File: config.mk
export PLATFORM = ihp-sg13g2
export DESIGN_NAME = player_ctrl_flat
export DESIGN_NICKNAME = d
export VERILOG_FILES = /design/src/rtl/player_pkg.sv /design/src/rtl/player_if.sv /design/src/rtl/player_frame_tick.sv /design/src/rtl/player_ctrl.sv /design/src/flat_wrapper.sv
export SDC_FILE = /design/constraint.sdc
export NUM_CORES = 1
export LEC_CHECK = 0
export BUFFER_PORTS_ARGS = -buffer_cell sg13g2_buf_2
export CORE_ASPECT_RATIO = 0.75
export CORE_UTILIZATION = 60
export DETAILED_ROUTE_END_ITERATION = 6
export GPL_TIMING_DRIVEN = 0
export PLACE_DENSITY = 0.8
export SLEW_MARGIN = 20
export SYNTH_ARGS = -nofsm -noshare
export SYNTH_HDL_FRONTEND = slang
export SYNTH_SLANG_ARGS = --single-unit
File: constraint.sdc
create_clock -name clk -period 3.15 [get_ports clk]
set_clock_uncertainty 0.15 [all_clocks]
set_input_delay 0.315 -clock clk [delete_from_list [all_inputs] [get_ports clk]]
set_output_delay 0.315 -clock clk [all_outputs]
set_load 0.1 [all_outputs]
File: src/rtl/player_pkg.sv
// Shared player definitions: screen and sprite constants plus the vertical motion state type.
// Also imported by the sprite stage.
package player_pkg;

  localparam int PLAYER_WIDTH = 40;
  localparam int SMALL        = 40;
  localparam int BIG          = 80;
  localparam int YRES         = 480;
  localparam int XRES         = 640;

  typedef logic [9:0] xpos_t;
  typedef logic [8:0] ypos_t;

  typedef enum logic [1:0] {
    GROUND  = 2'b00,
    RISING  = 2'b01,
    FALLING = 2'b10
  } vstate_e;

  function automatic logic [10:0] player_height(input logic big);
    return big ? 11'(BIG) : 11'(SMALL);
  endfunction

endpackage

File: src/rtl/player_if.sv
// Player control bundle: keyboard/event inputs towards the controller, sprite state back out.
interface player_if;
  import player_pkg::*;

  logic  vsync_in;
  logic  key_left;
  logic  key_right;
  logic  key_jump;
  logic  grow;
  logic  hit;
  logic  flower;
  xpos_t xpos;
  ypos_t ypos;
  logic  direction;
  logic  size;
  logic  fire;
  logic  dead;

  modport master (
    output vsync_in, key_left, key_right, key_jump, grow, hit, flower,
    input  xpos, ypos, direction, size, fire, dead
  );

  modport slave (
    input  vsync_in, key_left, key_right, key_jump, grow, hit, flower,
    output xpos, ypos, direction, size, fire, dead
  );

endinterface

File: src/rtl/player_frame_tick.sv
// Vsync rising-edge detector: one-clock frame tick while vsync_in is high and was low last clock.
module frame_tick (
  input  logic clk,
  input  logic rst,
  input  logic vsync_in,
  output logic tick
);

  logic vsync_d_r;

  // Delayed copy of vsync for the edge compare
  always_ff @(posedge clk or posedge rst) begin
    if (rst) begin
      vsync_d_r <= 1'b0;
    end else begin
      vsync_d_r <= vsync_in;
    end
  end

  assign tick = vsync_in & ~vsync_d_r;

endmodule

File: src/rtl/player_ctrl.sv
// Player controller: per-frame walk/jump physics and per-clock power-up state.
// Build option: define PLAYER_FIRE_EN to enable the fire-flower power-up.
module player_ctrl
  import player_pkg::*;
#(
  parameter int XSTART     = 20,
  parameter int XMAX       = 600,
  parameter int YMAX       = 400,
  parameter int WALK_SPEED = 2,
  parameter int JUMP_V0    = 12,
  parameter int GRAVITY    = 1,
  parameter int VFALL_MAX  = 10
) (
  input logic     clk,
  input logic     rst,
  player_if.slave bus
);

  localparam logic [10:0] XMAX_11  = 11'(XMAX);
  localparam logic [10:0] YMAX_11  = 11'(YMAX);
  localparam logic [10:0] WALK_11  = 11'(WALK_SPEED);
  localparam logic [10:0] VMAX_11  = 11'(VFALL_MAX);
  localparam logic [4:0]  JUMP_V0_5 = 5'(JUMP_V0);
  localparam logic [4:0]  GRAVITY_5 = 5'(GRAVITY);

  logic        tick_s;
  logic        move_s;

  xpos_t       xpos_r, xpos_s;
  ypos_t       ypos_r, ypos_s;
  logic        dir_r, dir_s;
  logic        size_r, size_s;
  logic        fire_r, fire_s;
  logic        dead_r, dead_s;
  vstate_e     state_r, state_s;
  logic [4:0]  vy_r, vy_s;

  logic [10:0] x_ext_s;
  logic [10:0] y_ext_s;
  logic [10:0] height_s;
  logic [10:0] rise_sum_s;
  logic [10:0] fall_vy_s;

  frame_tick u_frame_tick (
    .clk      (clk),
    .rst      (rst),
    .vsync_in (bus.vsync_in),
    .tick     (tick_s)
  );

  assign move_s = tick_s & ~dead_r;

  // Horizontal walk with saturation at both screen edges
  always_comb begin
    xpos_s  = xpos_r;
    dir_s   = dir_r;
    x_ext_s = {1'b0, xpos_r};
    if (move_s && bus.key_left && !bus.key_right) begin
      if (x_ext_s < WALK_11) begin
        xpos_s = 10'd0;
      end else begin
        xpos_s = 10'(x_ext_s - WALK_11);
      end
      dir_s = 1'b1;
    end else if (move_s && bus.key_right && !bus.key_left) begin
      if ((x_ext_s + WALK_11) > XMAX_11) begin
        xpos_s = 10'(XMAX_11);
      end else begin
        xpos_s = 10'(x_ext_s + WALK_11);
      end
      dir_s = 1'b0;
    end else begin
      xpos_s = xpos_r;
      dir_s  = dir_r;
    end
  end

  // Vertical FSM: jump launch, rise with head-bump clamp, gravity-limited fall
  always_comb begin
    state_s    = state_r;
    vy_s       = vy_r;
    ypos_s     = ypos_r;
    y_ext_s    = {2'b00, ypos_r};
    height_s   = player_height(size_r);
    rise_sum_s = y_ext_s + {6'b000000, vy_r};
    fall_vy_s  = {6'b000000, vy_r} + {6'b000000, GRAVITY_5};
    if (fall_vy_s > VMAX_11) begin
      fall_vy_s = VMAX_11;
    end else begin
      fall_vy_s = fall_vy_s;
    end
    case (state_r)
      GROUND: begin
        if (move_s && bus.key_jump) begin
          state_s = RISING;
          vy_s    = JUMP_V0_5;
        end else begin
          state_s = GROUND;
        end
      end
      RISING: begin
        if (move_s && ((rise_sum_s + height_s) > YMAX_11)) begin
          ypos_s  = 9'(YMAX_11 - height_s);
          state_s = FALLING;
          vy_s    = 5'd0;
        end else if (move_s) begin
          ypos_s = 9'(rise_sum_s);
          if (vy_r <= GRAVITY_5) begin
            state_s = FALLING;
            vy_s    = 5'd0;
          end else begin
            vy_s = vy_r - GRAVITY_5;
          end
        end else begin
          state_s = RISING;
        end
      end
      FALLING: begin
        if (move_s && (y_ext_s <= fall_vy_s)) begin
          ypos_s  = 9'd0;
          state_s = GROUND;
          vy_s    = 5'd0;
        end else if (move_s) begin
          ypos_s = 9'(y_ext_s - fall_vy_s);
          vy_s   = 5'(fall_vy_s);
        end else begin
          state_s = FALLING;
        end
      end
      default: begin
        state_s = GROUND;
        vy_s    = 5'd0;
        ypos_s  = 9'd0;
      end
    endcase
  end

  // Power-up ladder, evaluated every clock; hit outranks grow/flower
  always_comb begin
    size_s = size_r;
    fire_s = fire_r;
    dead_s = dead_r;
`ifdef PLAYER_FIRE_EN
    if (!dead_r && bus.hit) begin
      if (fire_r) begin
        fire_s = 1'b0;
        size_s = 1'b1;
      end else if (size_r) begin
        size_s = 1'b0;
      end else begin
        dead_s = 1'b1;
      end
    end else if (!dead_r && bus.flower) begin
      size_s = 1'b1;
      fire_s = 1'b1;
    end else if (!dead_r && bus.grow) begin
      size_s = 1'b1;
    end else begin
      size_s = size_r;
    end
`else
    fire_s = 1'b0;
    if (!dead_r && bus.hit) begin
      if (size_r) begin
        size_s = 1'b0;
      end else begin
        dead_s = 1'b1;
      end
    end else if (!dead_r && bus.grow) begin
      size_s = 1'b1;
    end else begin
      size_s = size_r;
    end
`endif
  end

  // State registers; reset returns the player to the start position at once
  always_ff @(posedge clk or posedge rst) begin
    if (rst) begin
      xpos_r  <= 10'(XSTART);
      ypos_r  <= 9'd0;
      dir_r   <= 1'b0;
      size_r  <= 1'b0;
      fire_r  <= 1'b0;
      dead_r  <= 1'b0;
      state_r <= GROUND;
      vy_r    <= 5'd0;
    end else begin
      xpos_r  <= xpos_s;
      ypos_r  <= ypos_s;
      dir_r   <= dir_s;
      size_r  <= size_s;
      fire_r  <= fire_s;
      dead_r  <= dead_s;
      state_r <= state_s;
      vy_r    <= vy_s;
    end
  end

  assign bus.xpos      = xpos_r;
  assign bus.ypos      = ypos_r;
  assign bus.direction = dir_r;
  assign bus.size      = size_r;
  assign bus.fire      = fire_r;
  assign bus.dead      = dead_r;

endmodule

File: src/flat_wrapper.sv
// flat-port wrapper written by rule: the top's interface ports become plain ports
module player_ctrl_flat import player_pkg::*;
#(
  parameter int XSTART     = 20,
  parameter int XMAX       = 600,
  parameter int YMAX       = 400,
  parameter int WALK_SPEED = 2,
  parameter int JUMP_V0    = 12,
  parameter int GRAVITY    = 1,
  parameter int VFALL_MAX  = 10
)
  (clk, rst, bus_vsync_in, bus_key_left, bus_key_right, bus_key_jump, bus_grow, bus_hit, bus_flower, bus_xpos, bus_ypos, bus_direction, bus_size, bus_fire, bus_dead);
  player_if bus_i ();
  input logic clk;
  input logic rst;
  input wire logic [$bits(bus_i.vsync_in)-1:0] bus_vsync_in;
  input wire logic [$bits(bus_i.key_left)-1:0] bus_key_left;
  input wire logic [$bits(bus_i.key_right)-1:0] bus_key_right;
  input wire logic [$bits(bus_i.key_jump)-1:0] bus_key_jump;
  input wire logic [$bits(bus_i.grow)-1:0] bus_grow;
  input wire logic [$bits(bus_i.hit)-1:0] bus_hit;
  input wire logic [$bits(bus_i.flower)-1:0] bus_flower;
  output wire logic [$bits(bus_i.xpos)-1:0] bus_xpos;
  output wire logic [$bits(bus_i.ypos)-1:0] bus_ypos;
  output wire logic [$bits(bus_i.direction)-1:0] bus_direction;
  output wire logic [$bits(bus_i.size)-1:0] bus_size;
  output wire logic [$bits(bus_i.fire)-1:0] bus_fire;
  output wire logic [$bits(bus_i.dead)-1:0] bus_dead;
  assign bus_i.vsync_in = bus_vsync_in;
  assign bus_i.key_left = bus_key_left;
  assign bus_i.key_right = bus_key_right;
  assign bus_i.key_jump = bus_key_jump;
  assign bus_i.grow = bus_grow;
  assign bus_i.hit = bus_hit;
  assign bus_i.flower = bus_flower;
  assign bus_xpos = bus_i.xpos;
  assign bus_ypos = bus_i.ypos;
  assign bus_direction = bus_i.direction;
  assign bus_size = bus_i.size;
  assign bus_fire = bus_i.fire;
  assign bus_dead = bus_i.dead;
  player_ctrl #(.XSTART(XSTART), .XMAX(XMAX), .YMAX(YMAX), .WALK_SPEED(WALK_SPEED), .JUMP_V0(JUMP_V0), .GRAVITY(GRAVITY), .VFALL_MAX(VFALL_MAX)) u_core (.clk(clk), .rst(rst), .bus(bus_i));
endmodule
==> flow_summary.json, run 1 <==
{
  "status": "finished, final reports clean",
  "core-area_um2": 9500,
  "finalHoldViolCount": 0,
  "p_int_uw": 602.6,
  "hpwlAfterDp_um": 10810,
  "yosysTopAreaCellShare_pct": 23.95,
  "worst_setup_path_start_kind": "register",
  "drv_cap": 0,
  "place_inst": 529,
  "io_pins": 32,
  "drtPass1Iterations": 4,
  "placementRows": 22,
  "tapCellCount": 0,
  "fin_setup_tns_ns": 0,
  "grt_usage_pct": 10.48,
  "hold_depth": 1,
  "syn_inst": 475,
  "final_min_period_over_clock_period_pct": 81.33,
  "grt_pass1_vias": 3537,
  "p_per_area_nw_per_um2": 109.9,
  "synth_cell_type_count": 42,
  "via_per_inst": 6.743,
  "min_from": "bus_vsync_in",
  "totalPowerFinal_uw": 717.1,
  "syn_area_um2": 5933,
  "cp_max_fo": 8,
  "clk_pin_slew_ns": 0.04,
  "clkPwrFrac_pct": 29.0,
  "rrSetupSlack_ns": 0.59,
  "synth.avg_cell_area_um2": 12.49,
  "ir_drop_v": 0.003563,
  "layout-drive-gt1-share_pct": 16.27,
  "numCtsBuffers": 9,
  "finalWirelength_um": 13680,
  "worstMarginPinSlew_ns": 0.3454,
  "vias": 3648,
  "drv_slew": 0,
  "n_antenna_cell": 0,
  "reg2reg_from": "u_core.vy_r[2]$_DFFE_PP0P_",
  "final_nets": 549,
  "cts_buffer_depth": 2,
  "final_antenna_net_count": 0,
  "grt_pass1_wl_um": 21830,
  "synth_top_cell_by_area": "dfrbpq_1",
  "place_congestion": 0.4714,
  "synth_area_leaders": "dfrbpq_1 24%, o21ai_1 8.7%, a21oi_1 6.7%, nor2_1 5.0%, nand2_1 4.6%",
  "cts.sinks": 29,
  "cts_root_buffer": "buf_4",
  "yosysWarnings": 1,
  "netSwitchingFraction_pct": 15.93,
  "die_y_um": 121.1,
  "die_x_um": 149.8,
  "final_cells": 541,
  "grt_antenna_before_repair": 0,
  "p_seq_share_pct": 68.5,
  "drv_fanout": 0,
  "post-cts-setup-buffers": 0,
  "max_slew_margin_pct": 86.23,
  "initial_core_util_pct": 62.45,
  "dieArea_um2": 18150,
  "critPathArrivalTime_ns": 2.50,
  "drt_iter0_markers": 193,
  "fin_crit_ns": 2.562,
  "wire_per_inst_um": 25.29,
  "grt_max_degree": 9,
  "cts_resized": 0,
  "rr_worst_depth": 15,
  "setup_ws_ns": 0.5882,
  "rsz0062_at_grt": "false",
  "r2r_end": "u_core.bus.ypos[6]$_DFFE_PP0P_",
  "required_ns": 3.09,
  "cp-end-kind": "register",
  "dp_slack_ns": 0.6850,
  "fillers": 499,
  "insertion_delay_ns": 0.22,
  "p_sw_uw": 114.2,
  "fmax_mhz": 390.3,
  "p_leak_nw": 222.2,
  "grt-ovfl-total": 0,
  "synth-seq-cells": 29,
  "hold_class": "input port to register",
  "crit_type": "register to register",
  "cts_tree": "built",
  "synth_ff_type": "dfrbpq_1",
  "hold_path_end": "u_core.u_frame_tick.vsync_d_r$_DFF_PP0_",
  "postCtsHoldBufs": 0,
  "setup-violations-final": 0,
  "p_comb_share_pct": 2.5,
  "seq_area_frac_synth_pct": 23.95,
  "cts_max_level": 3,
  "io_buffers": 28,
  "drcViolationCount": 0,
  "area_growth_pct": 9.939
}
## sequential cells by signal, indices dropped and copies added, names as in the netlist
name	flops
u_core.bus.xpos	9
u_core.bus.direction	1
u_core.u_frame_tick.vsync_d_r	1
u_core.bus.size	1
u_core.bus.ypos	9
u_core.bus.dead	1
u_core.vy_r	5
u_core.state_r	2
## cell type report
class | instances | area (um^2) | area share (%)
sequential | 29 | 1421 | 21.78
multi-input combinational | 376 | 3739 | 57.33
tie | 2 | 14.52 | 0.2225
buffer | 44 | 626.0 | 9.597
clock inverter | 3 | 16.33 | 0.2503
timing repair buffer | 53 | 435.5 | 6.676
inverter | 25 | 139.7 | 2.142
clock buffer | 9 | 130.6 | 2.003
## per-stage QoR
| stage | hold WS [ns] | util [%] | cell area (um^2) |
|---|---|---|---|
| floorplan | 0.1300 | - | 5940 |
| global placement | 0.1396 | 65.20 | 6194 |
| detailed placement | 0.1529 | 67.11 | 6376 |
| CTS | 0.03671 | 68.66 | 6523 |
| global route | 0.02635 | 68.66 | 6523 |
| finish | 0.04898 | 68.66 | 6523 |
## kinds of logic (layout without fill, tap and decap cells)
kind of cell              Yosys count  in the layout  share of synthesized area, %
AOI/OAI and AO/OA                 150            150                         25.83
xor gates and xnor gates           16             16                         3.915
buffers and inverters              69            134                         12.91
DFF                                29             29                         23.95
muxes                               2              2                        0.6117
other                               1              2                        0.1223
and+or+nand+nor                   208            208                         32.66
## worst max-delay path, cell delays in order (launching register included)
cell      delay (ns)
dfrbpq_1        0.19
buf_8           0.07
buf_1           0.18
buf_4           0.16
buf_1           0.16
and2_1          0.15
nand4_1         0.14
a22oi_1         0.17
nand2_1         0.15
a21oi_1         0.20
or2_1           0.14
buf_8           0.08
buf_1           0.18
o21ai_1         0.11
a221oi_1        0.15
a21oi_1         0.06
## layout by cell type, fill, tap and decap left out, drive strengths merged, types with 12 or more instances in the layout
cell and n:
a21o 14, a21oi 47, a221oi 13, a22oi 19
and2 21, buf 106, dfrbpq 29, inv 28
nand2 40, nand3 17, nor2 46, nor3 15
nor4 13, o21ai 57, or2 12, xnor2 12
## synthesized netlist by cell type, types with 4 or more instances
library cell	instances
nand4_1	5
or3_1	4
or2_1	10
nand3_1	17
nor4_1	10
nand2b_1	9
nor2_2	5
and3_1	6
xnor2_1	12
a21o_1	14
nand2_1	38
o21ai_1	57
a21oi_1	44
buf_8	8
and2_1	19
buf_4	13
dfrbpq_1	29
a22oi_1	19
nor2b_1	9
nor2_1	41
inv_1	23
buf_1	18
xor2_1	4
nor3_1	13
a221oi_1	13
## per-layer routing
metal | routed length, um | global-route usage (%) | vias to the layer above | share of wire [%]
Metal5 | 38 | 0 | - | 0.28
Metal4 | 688 | 0 | 6 | 5.0
Metal3 | 6865 | 18.39 | 155 | 50
Metal2 | 6091 | 24.16 | 1671 | 45
Metal1 | - | - | 1816 | -
## power by group through the flow
| stage | Sequential, mW | Combinational [mW] | Clock [mW] |
|---|---|---|---|
| 2_1_floorplan | 0.497 | 0.0102 | 0 |
| 3_3_place_gp | 0.497 | 0.0156 | 0 |
| 3_5_place_dp | 0.497 | 0.0176 | 0 |
| 4_1_cts | 0.491 | 0.0176 | 0.212 |
| 5_1_grt | 0.491 | 0.0191 | 0.231 |
| 6_report | 0.492 | 0.0177 | 0.208 |
## worst max-delay path by stage
| stage | start | end | slack, ns | cells after the start |
|---|---|---|---|---|
| global placement | u_core.bus.ypos[0]$_DFFE_PP0P_ | u_core.vy_r[2]$_DFFE_PP0P_ | 0.96 | 14 |
| CTS | u_core.vy_r[0]$_DFFE_PP0P_ | u_core.vy_r[2]$_DFFE_PP0P_ | 0.66 | 15 |
| floorplan | u_core.bus.ypos[0]$_DFFE_PP0P_ | u_core.vy_r[2]$_DFFE_PP0P_ | 0.84 | 14 |
| global route | u_core.vy_r[2]$_DFFE_PP0P_ | u_core.bus.ypos[6]$_DFFE_PP0P_ | 0.43 | 15 |
| finish | u_core.vy_r[2]$_DFFE_PP0P_ | u_core.bus.ypos[6]$_DFFE_PP0P_ | 0.59 | 15 |
| detailed placement | u_core.vy_r[2]$_DFFE_PP0P_ | u_core.bus.ypos[6]$_DFFE_PP0P_ | 0.68 | 15 |
Power figures use the tool's default switching activity.
==> inputs of run 2 (changes only) <==
==> constraint.sdc (replaced) <==
create_clock -name clk -period 2.64 [get_ports clk]
set_clock_uncertainty 0.15 [all_clocks]
set_input_delay 0.264 -clock clk [delete_from_list [all_inputs] [get_ports clk]]
set_output_delay 0.264 -clock clk [all_outputs]
set_load 0.1 [all_outputs]
==> flow_summary.json, run 2 (same netlist as run 1, synthesis figures left out) <==
{
  "status": "finished, final reports clean",
  "fin_crit_ns": 2.481,
  "critPathArrivalTime_ns": 2.41,
  "crit_type": "register to register",
  "grt_pass1_wl_um": 21880,
  "core-area_um2": 9500,
  "startpoint": "u_core.vy_r[0]$_DFFE_PP0P_",
  "path_cells": "buf_16 -> buf_1 -> a22oi_1 -> o21ai_1 -> buf_4 -> and4_1 -> a221oi_1 -> a22oi_1 -> a221oi_1 -> o21ai_1 -> buf_4 -> and2_2 -> buf_8 -> nand3_1 -> a221oi_1",
  "hold_path_end": "u_core.bus.size$_DFFE_PP0P_",
  "wl_metal3_um": 6863,
  "hold_class": "input port to register",
  "cts.sinks": 29,
  "layout-drive-gt1-share_pct": 16.39,
  "fillers": 498,
  "p_per_area_nw_per_um2": 130.5,
  "drv_fanout": 0,
  "finalWirelength_um": 13670,
  "required_ns": 2.57,
  "insertion_delay_ns": 0.22,
  "r2r_end": "u_core.vy_r[2]$_DFFE_PP0P_",
  "via_per_inst": 6.744,
  "totalPowerFinal_uw": 855.1,
  "clk_pin_slew_ns": 0.04,
  "final_antenna_net_count": 0,
  "vias": 3662,
  "wire_per_inst_um": 25.17,
  "fin_setup_tns_ns": 0,
  "grt_usage_pct": 10.51,
  "cp_max_fo": 8,
  "cp_slowest_stage_delay_ns": 0.24,
  "io_pins": 32,
  "area_growth_pct": 10.43,
  "numCtsBuffers": 9,
  "hold_ws_ns": 0.04162,
  "grt_max_degree": 9,
  "io_buffers": 28,
  "max_slew_margin_pct": 86.33,
  "fmax_mhz": 403.0,
  "ir_drop_v": 0.004197,
  "hpwlAfterDp_um": 10810,
  "rr_worst_depth": 15,
  "final_min_period_over_clock_period_pct": 93.99,
  "tapCellCount": 0,
  "placementRows": 22,
  "rsz0062_at_grt": "false",
  "n_antenna_cell": 0,
  "dr_wl_metal4_um": 715,
  "drt_iter0_markers": 201,
  "dieArea_um2": 18150,
  "final_nets": 551,
  "drv_slew": 0,
  "drv_cap": 0,
  "p_leak_nw": 220.9,
  "grt_antenna_before_repair": 0,
  "rrSetupSlack_ns": 0.16,
  "grt_pass1_vias": 3543,
  "cts_buffer_depth": 2,
  "reg2reg_from": "u_core.vy_r[0]$_DFFE_PP0P_",
  "drcViolationCount": 0,
  "die_x_um": 149.8,
  "grt-ovfl-total": 0,
  "place_congestion": 0.4714,
  "worst_setup_path_start_kind": "register",
  "hold_depth": 2,
  "min_from": "bus_hit",
  "cp-end-kind": "register",
  "cts_max_level": 3,
  "initial_core_util_pct": 62.45,
  "final_common_cell": "o21ai_1",
  "drtPass1Iterations": 5,
  "slowest_stage": "dfrbpq_1",
  "worstMarginPinSlew_ns": 0.3428,
  "crit_path_frequent_cell": "a221oi_1",
  "wl_metal2_um": 6060,
  "cts_tree": "built",
  "finalHoldViolCount": 0,
  "layout_common_cells": "57 x o21ai_1, 44 x buf_1, 43 x a21oi_1",
  "die_y_um": 121.1,
  "setup-violations-final": 0,
  "cts_root_buffer": "buf_4"
}
-- run 2: layer usage --
layer / up-vias / track usage [%] / part of all wire [%]
Metal1: 1821 / - / -
Metal2: 1671 / 24.24 / 44
Metal5: - / 0 / 0.21
Metal4: 2 / 0 / 5.2
Metal3: 168 / 18.41 / 50
-- run 2: area by class of cell --
type                            count  area [um^2]  share of cell area, %
Sequential cell                    29         1421                  21.68
Clock inverter                      3        16.33                 0.2492
Tie cell                            2        14.52                 0.2215
Clock buffer                        9        130.6                  1.994
Timing Repair Buffer               55        459.0                  7.006
Buffer                             44        626.0                  9.554
Inverter                           25        139.7                  2.132
Multi-Input combinational cell    376         3745                  57.16
-- run 2: worst max path at each step --
stage | endpoint | slack (ns)
floorplan | u_core.vy_r[2]$_DFFE_PP0P_ | 0.33
global placement | u_core.vy_r[2]$_DFFE_PP0P_ | 0.45
detailed placement | u_core.bus.ypos[6]$_DFFE_PP0P_ | 0.17
CTS | u_core.vy_r[2]$_DFFE_PP0P_ | 0.15
global route | u_core.bus.ypos[6]$_DFFE_PP0P_ | 0.005
finish | u_core.vy_r[2]$_DFFE_PP0P_ | 0.16
-- run 2: power by group --
| part | internal [mW] | total (mW) | switching (mW) |
|---|---|---|---|
| logic | 0.00550 | 0.0220 | 0.0164 |
| clock network | 0.128 | 0.247 | 0.118 |
| registers | 0.586 | 0.587 | 0.000112 |
-- run 2: what timing repair did --
item,in CTS,in global routing
endpoints found under the setup margin,0,6
hold buffers,1,0
resized for setup,0,1
endpoints found under the hold margin,1,0
setup buffers,0,1
-- run 2: per-stage QoR --
| stage | area [um^2] | util (%) | worst slack, ns | cells |
|---|---|---|---|---|
| finish | 6552 | 68.96 | 0.1588 | 543 |
| global route | 6552 | 68.96 | 0.005160 | 543 |
| CTS | 6539 | 68.83 | 0.1513 | 542 |
| detailed placement | 6376 | 67.11 | 0.1750 | 529 |
| global placement | 6194 | 65.20 | 0.4471 | 504 |
| floorplan | 5940 | - | 0.3302 | 476 |
-- run 2: critical path, delay by kind of cell, from the launching register on --
family / cells / cell delay (ns)
AOI/OAI and AO/OA: 7 / 0.96
buffers and inverters: 5 / 0.63
and+or+nand+nor: 3 / 0.34
DFF: 1 / 0.24
==> inputs of run 3 (changes only) <==
--- a/config.mk
+++ b/config.mk
@@ -7,10 +7,9 @@
 export LEC_CHECK = 0
 export BUFFER_PORTS_ARGS = -buffer_cell sg13g2_buf_2
 export CORE_ASPECT_RATIO = 0.75
-export CORE_UTILIZATION = 60
+export CORE_UTILIZATION = 45
 export DETAILED_ROUTE_END_ITERATION = 6
 export GPL_TIMING_DRIVEN = 0
-export PLACE_DENSITY = 0.8
 export SLEW_MARGIN = 20
 export SYNTH_ARGS = -nofsm -noshare
 export SYNTH_HDL_FRONTEND = slang
==> flow_summary.json, run 3 (same netlist as run 1, synthesis figures left out) <==
{
  "cts_max_level": 3,
  "max_slew_margin_pct": 84.96,
  "multi_input_area_um2": 3756,
  "status": "finished, final reports clean",
  "cts_tree": "built",
  "register_area_um2": 1421,
  "p_leak_nw": 396.6,
  "worst_setup_path_start_kind": "register",
  "cts_root_buffer": "buf_4",
  "hpwlAfterDp_um": 11450,
  "clk_pin_slew_ns": 0.04,
  "layout-drive-gt1-share_pct": 17.13,
  "final_antenna_net_count": 0,
  "cp-end-kind": "register",
  "n_antenna_cell": 0,
  "worstMarginPinSlew_ns": 0.3772,
  "cts_buffer_depth": 2,
  "drtPass1Iterations": 5,
  "drcViolationCount": 0,
  "rsz0062_at_grt": "false",
  "fin_setup_tns_ns": 0,
  "drt_iter0_markers": 269,
  "numCtsBuffers": 9,
  "wire_per_inst_um": 26.53,
  "fin_crit_ns": 2.476,
  "required_ns": 2.59,
  "grt_pass1_vias": 3686,
  "ir_drop_v": 0.001570,
  "wl_metal2_um": 6343,
  "wl_metal3_um": 7328,
  "fmax_mhz": 403.9,
  "hold_class": "input port to register",
  "final_cells": 543,
  "grt_max_degree": 9,
  "hold_ws_ns": 0.03147,
  "vias": 3708,
  "core-area_um2": 12470,
  "drv_fanout": 0,
  "grt-ovfl-total": 0,
  "final_common_cell": "o21ai_1",
  "via_per_inst": 6.829,
  "die_x_um": 167.6,
  "layout_common_cells": "57 x o21ai_1, 43 x a21oi_1, 42 x buf_1",
  "final_min_period_over_clock_period_pct": 93.78,
  "grt_antenna_before_repair": 0,
  "tapCellCount": 0,
  "finalHoldViolCount": 0,
  "crit_type": "register to register",
  "post-cts-setup-buffers": 0,
  "cp_max_fo": 8,
  "final_nets": 551,
  "placementRows": 25,
  "initial_core_util_pct": 47.56,
  "setup-violations-final": 0,
  "area_growth_pct": 10.67,
  "die_y_um": 134.4,
  "fillers": 780,
  "grt_pass1_wl_um": 22720,
  "dieArea_um2": 22530,
  "grt_usage_pct": 8.774,
  "io_buffers": 28,
  "dr_wl_metal4_um": 736,
  "critPathArrivalTime_ns": 2.43,
  "drv_slew": 0,
  "cts.sinks": 29,
  "insertion_delay_ns": 0.23,
  "finalWirelength_um": 14410,
  "io_pins": 32,
  "p_per_area_nw_per_um2": 130.9,
  "drv_cap": 0,
  "place_congestion": 0.4929,
  "place_inst": 530
}
==> run 3: changes by cell type in the layout (fill, tap and decap cells not counted) <==
cell     previous run  this run
buf_1              44        42
buf_2              31        33
nand2_1            38        37
nand2_2             2         3
nor3_1             13        12
nor3_2              2         3
==> run 3: critical path, stage by stage, from the launching register on <==
cell	delay (ns)
dfrbpq_1	0.22
buf_16	0.10
buf_1	0.17
a22oi_1	0.20
o21ai_1	0.13
buf_4	0.15
and4_1	0.16
a221oi_1	0.09
a22oi_1	0.16
a221oi_1	0.11
o21ai_1	0.14
buf_4	0.14
nand2_1	0.15
or4_1	0.22
nand3_1	0.06
==> run 3: worst paths after layout <==
kind | startpoint | to | slack, ns | cells after the start
max | u_core.bus.ypos[0]$_DFFE_PP0P_ | u_core.bus.ypos[3]$_DFFE_PP0P_ | 0.16 | 14
min | bus_hit | u_core.bus.size$_DFFE_PP0P_ | 0.03 | 2
max reg2reg | u_core.bus.ypos[0]$_DFFE_PP0P_ | u_core.bus.ypos[3]$_DFFE_PP0P_ | 0.16 | 14
min reg2reg | u_core.bus.direction$_DFFE_PP0P_ | u_core.bus.direction$_DFFE_PP0P_ | 0.17 | 2
max in group asynchronous | rst | u_core.bus.ypos[0]$_DFFE_PP0P_ | 1.61 | 4
min in group asynchronous | rst | u_core.bus.size$_DFFE_PP0P_ | 0.33 | 3
==> run 3: cell type report <==
class                      instances  area share, %
buffer                            44          9.533
clock inverter                     3         0.2487
tie                                2         0.2211
timing repair buffer              55          7.046
clock buffer                       9          1.990
multi-input combinational        376          57.20
inverter                          25          2.128
sequential                        29          21.64
==> run 3: what timing repair did <==
action	CTS	global route
hold buffers	1	0
endpoints found under the hold margin	1	0
setup endpoints to repair	0	7
resized for setup	0	5
==> run 3: power by group <==
group | internal, mW | switching [mW] | total (mW)
combinational | 0.00572 | 0.0168 | 0.0226
sequential | 0.586 | 0.000111 | 0.586
clock | 0.128 | 0.122 | 0.250
total | 0.720 | 0.139 | 0.859
==> run 3: per-layer routing <==
layer / track usage [%] / share of wire (%)
Metal3: 15.64 / 51
Metal2: 19.84 / 44
Metal5: 0 / 0
Metal4: 0.08361 / 5.1
==> run 3: stage by stage <==
| stage | setup WS (ns) | cell area, um^2 | power, mW | utilization, % |
|---|---|---|---|---|
| final | 0.1642 | 6566 | 0.8593 | 52.64 |
| after global routing | 0.02262 | 6566 | 0.8873 | 52.64 |
| after CTS | 0.01467 | 6546 | 0.8640 | 52.48 |
| after detailed placement | 0.05518 | 6383 | 0.6151 | 51.17 |
| after global placement | 0.4363 | 6194 | 0.6125 | 49.66 |
| after floorplan | 0.3302 | 5940 | 0.6055 | - |
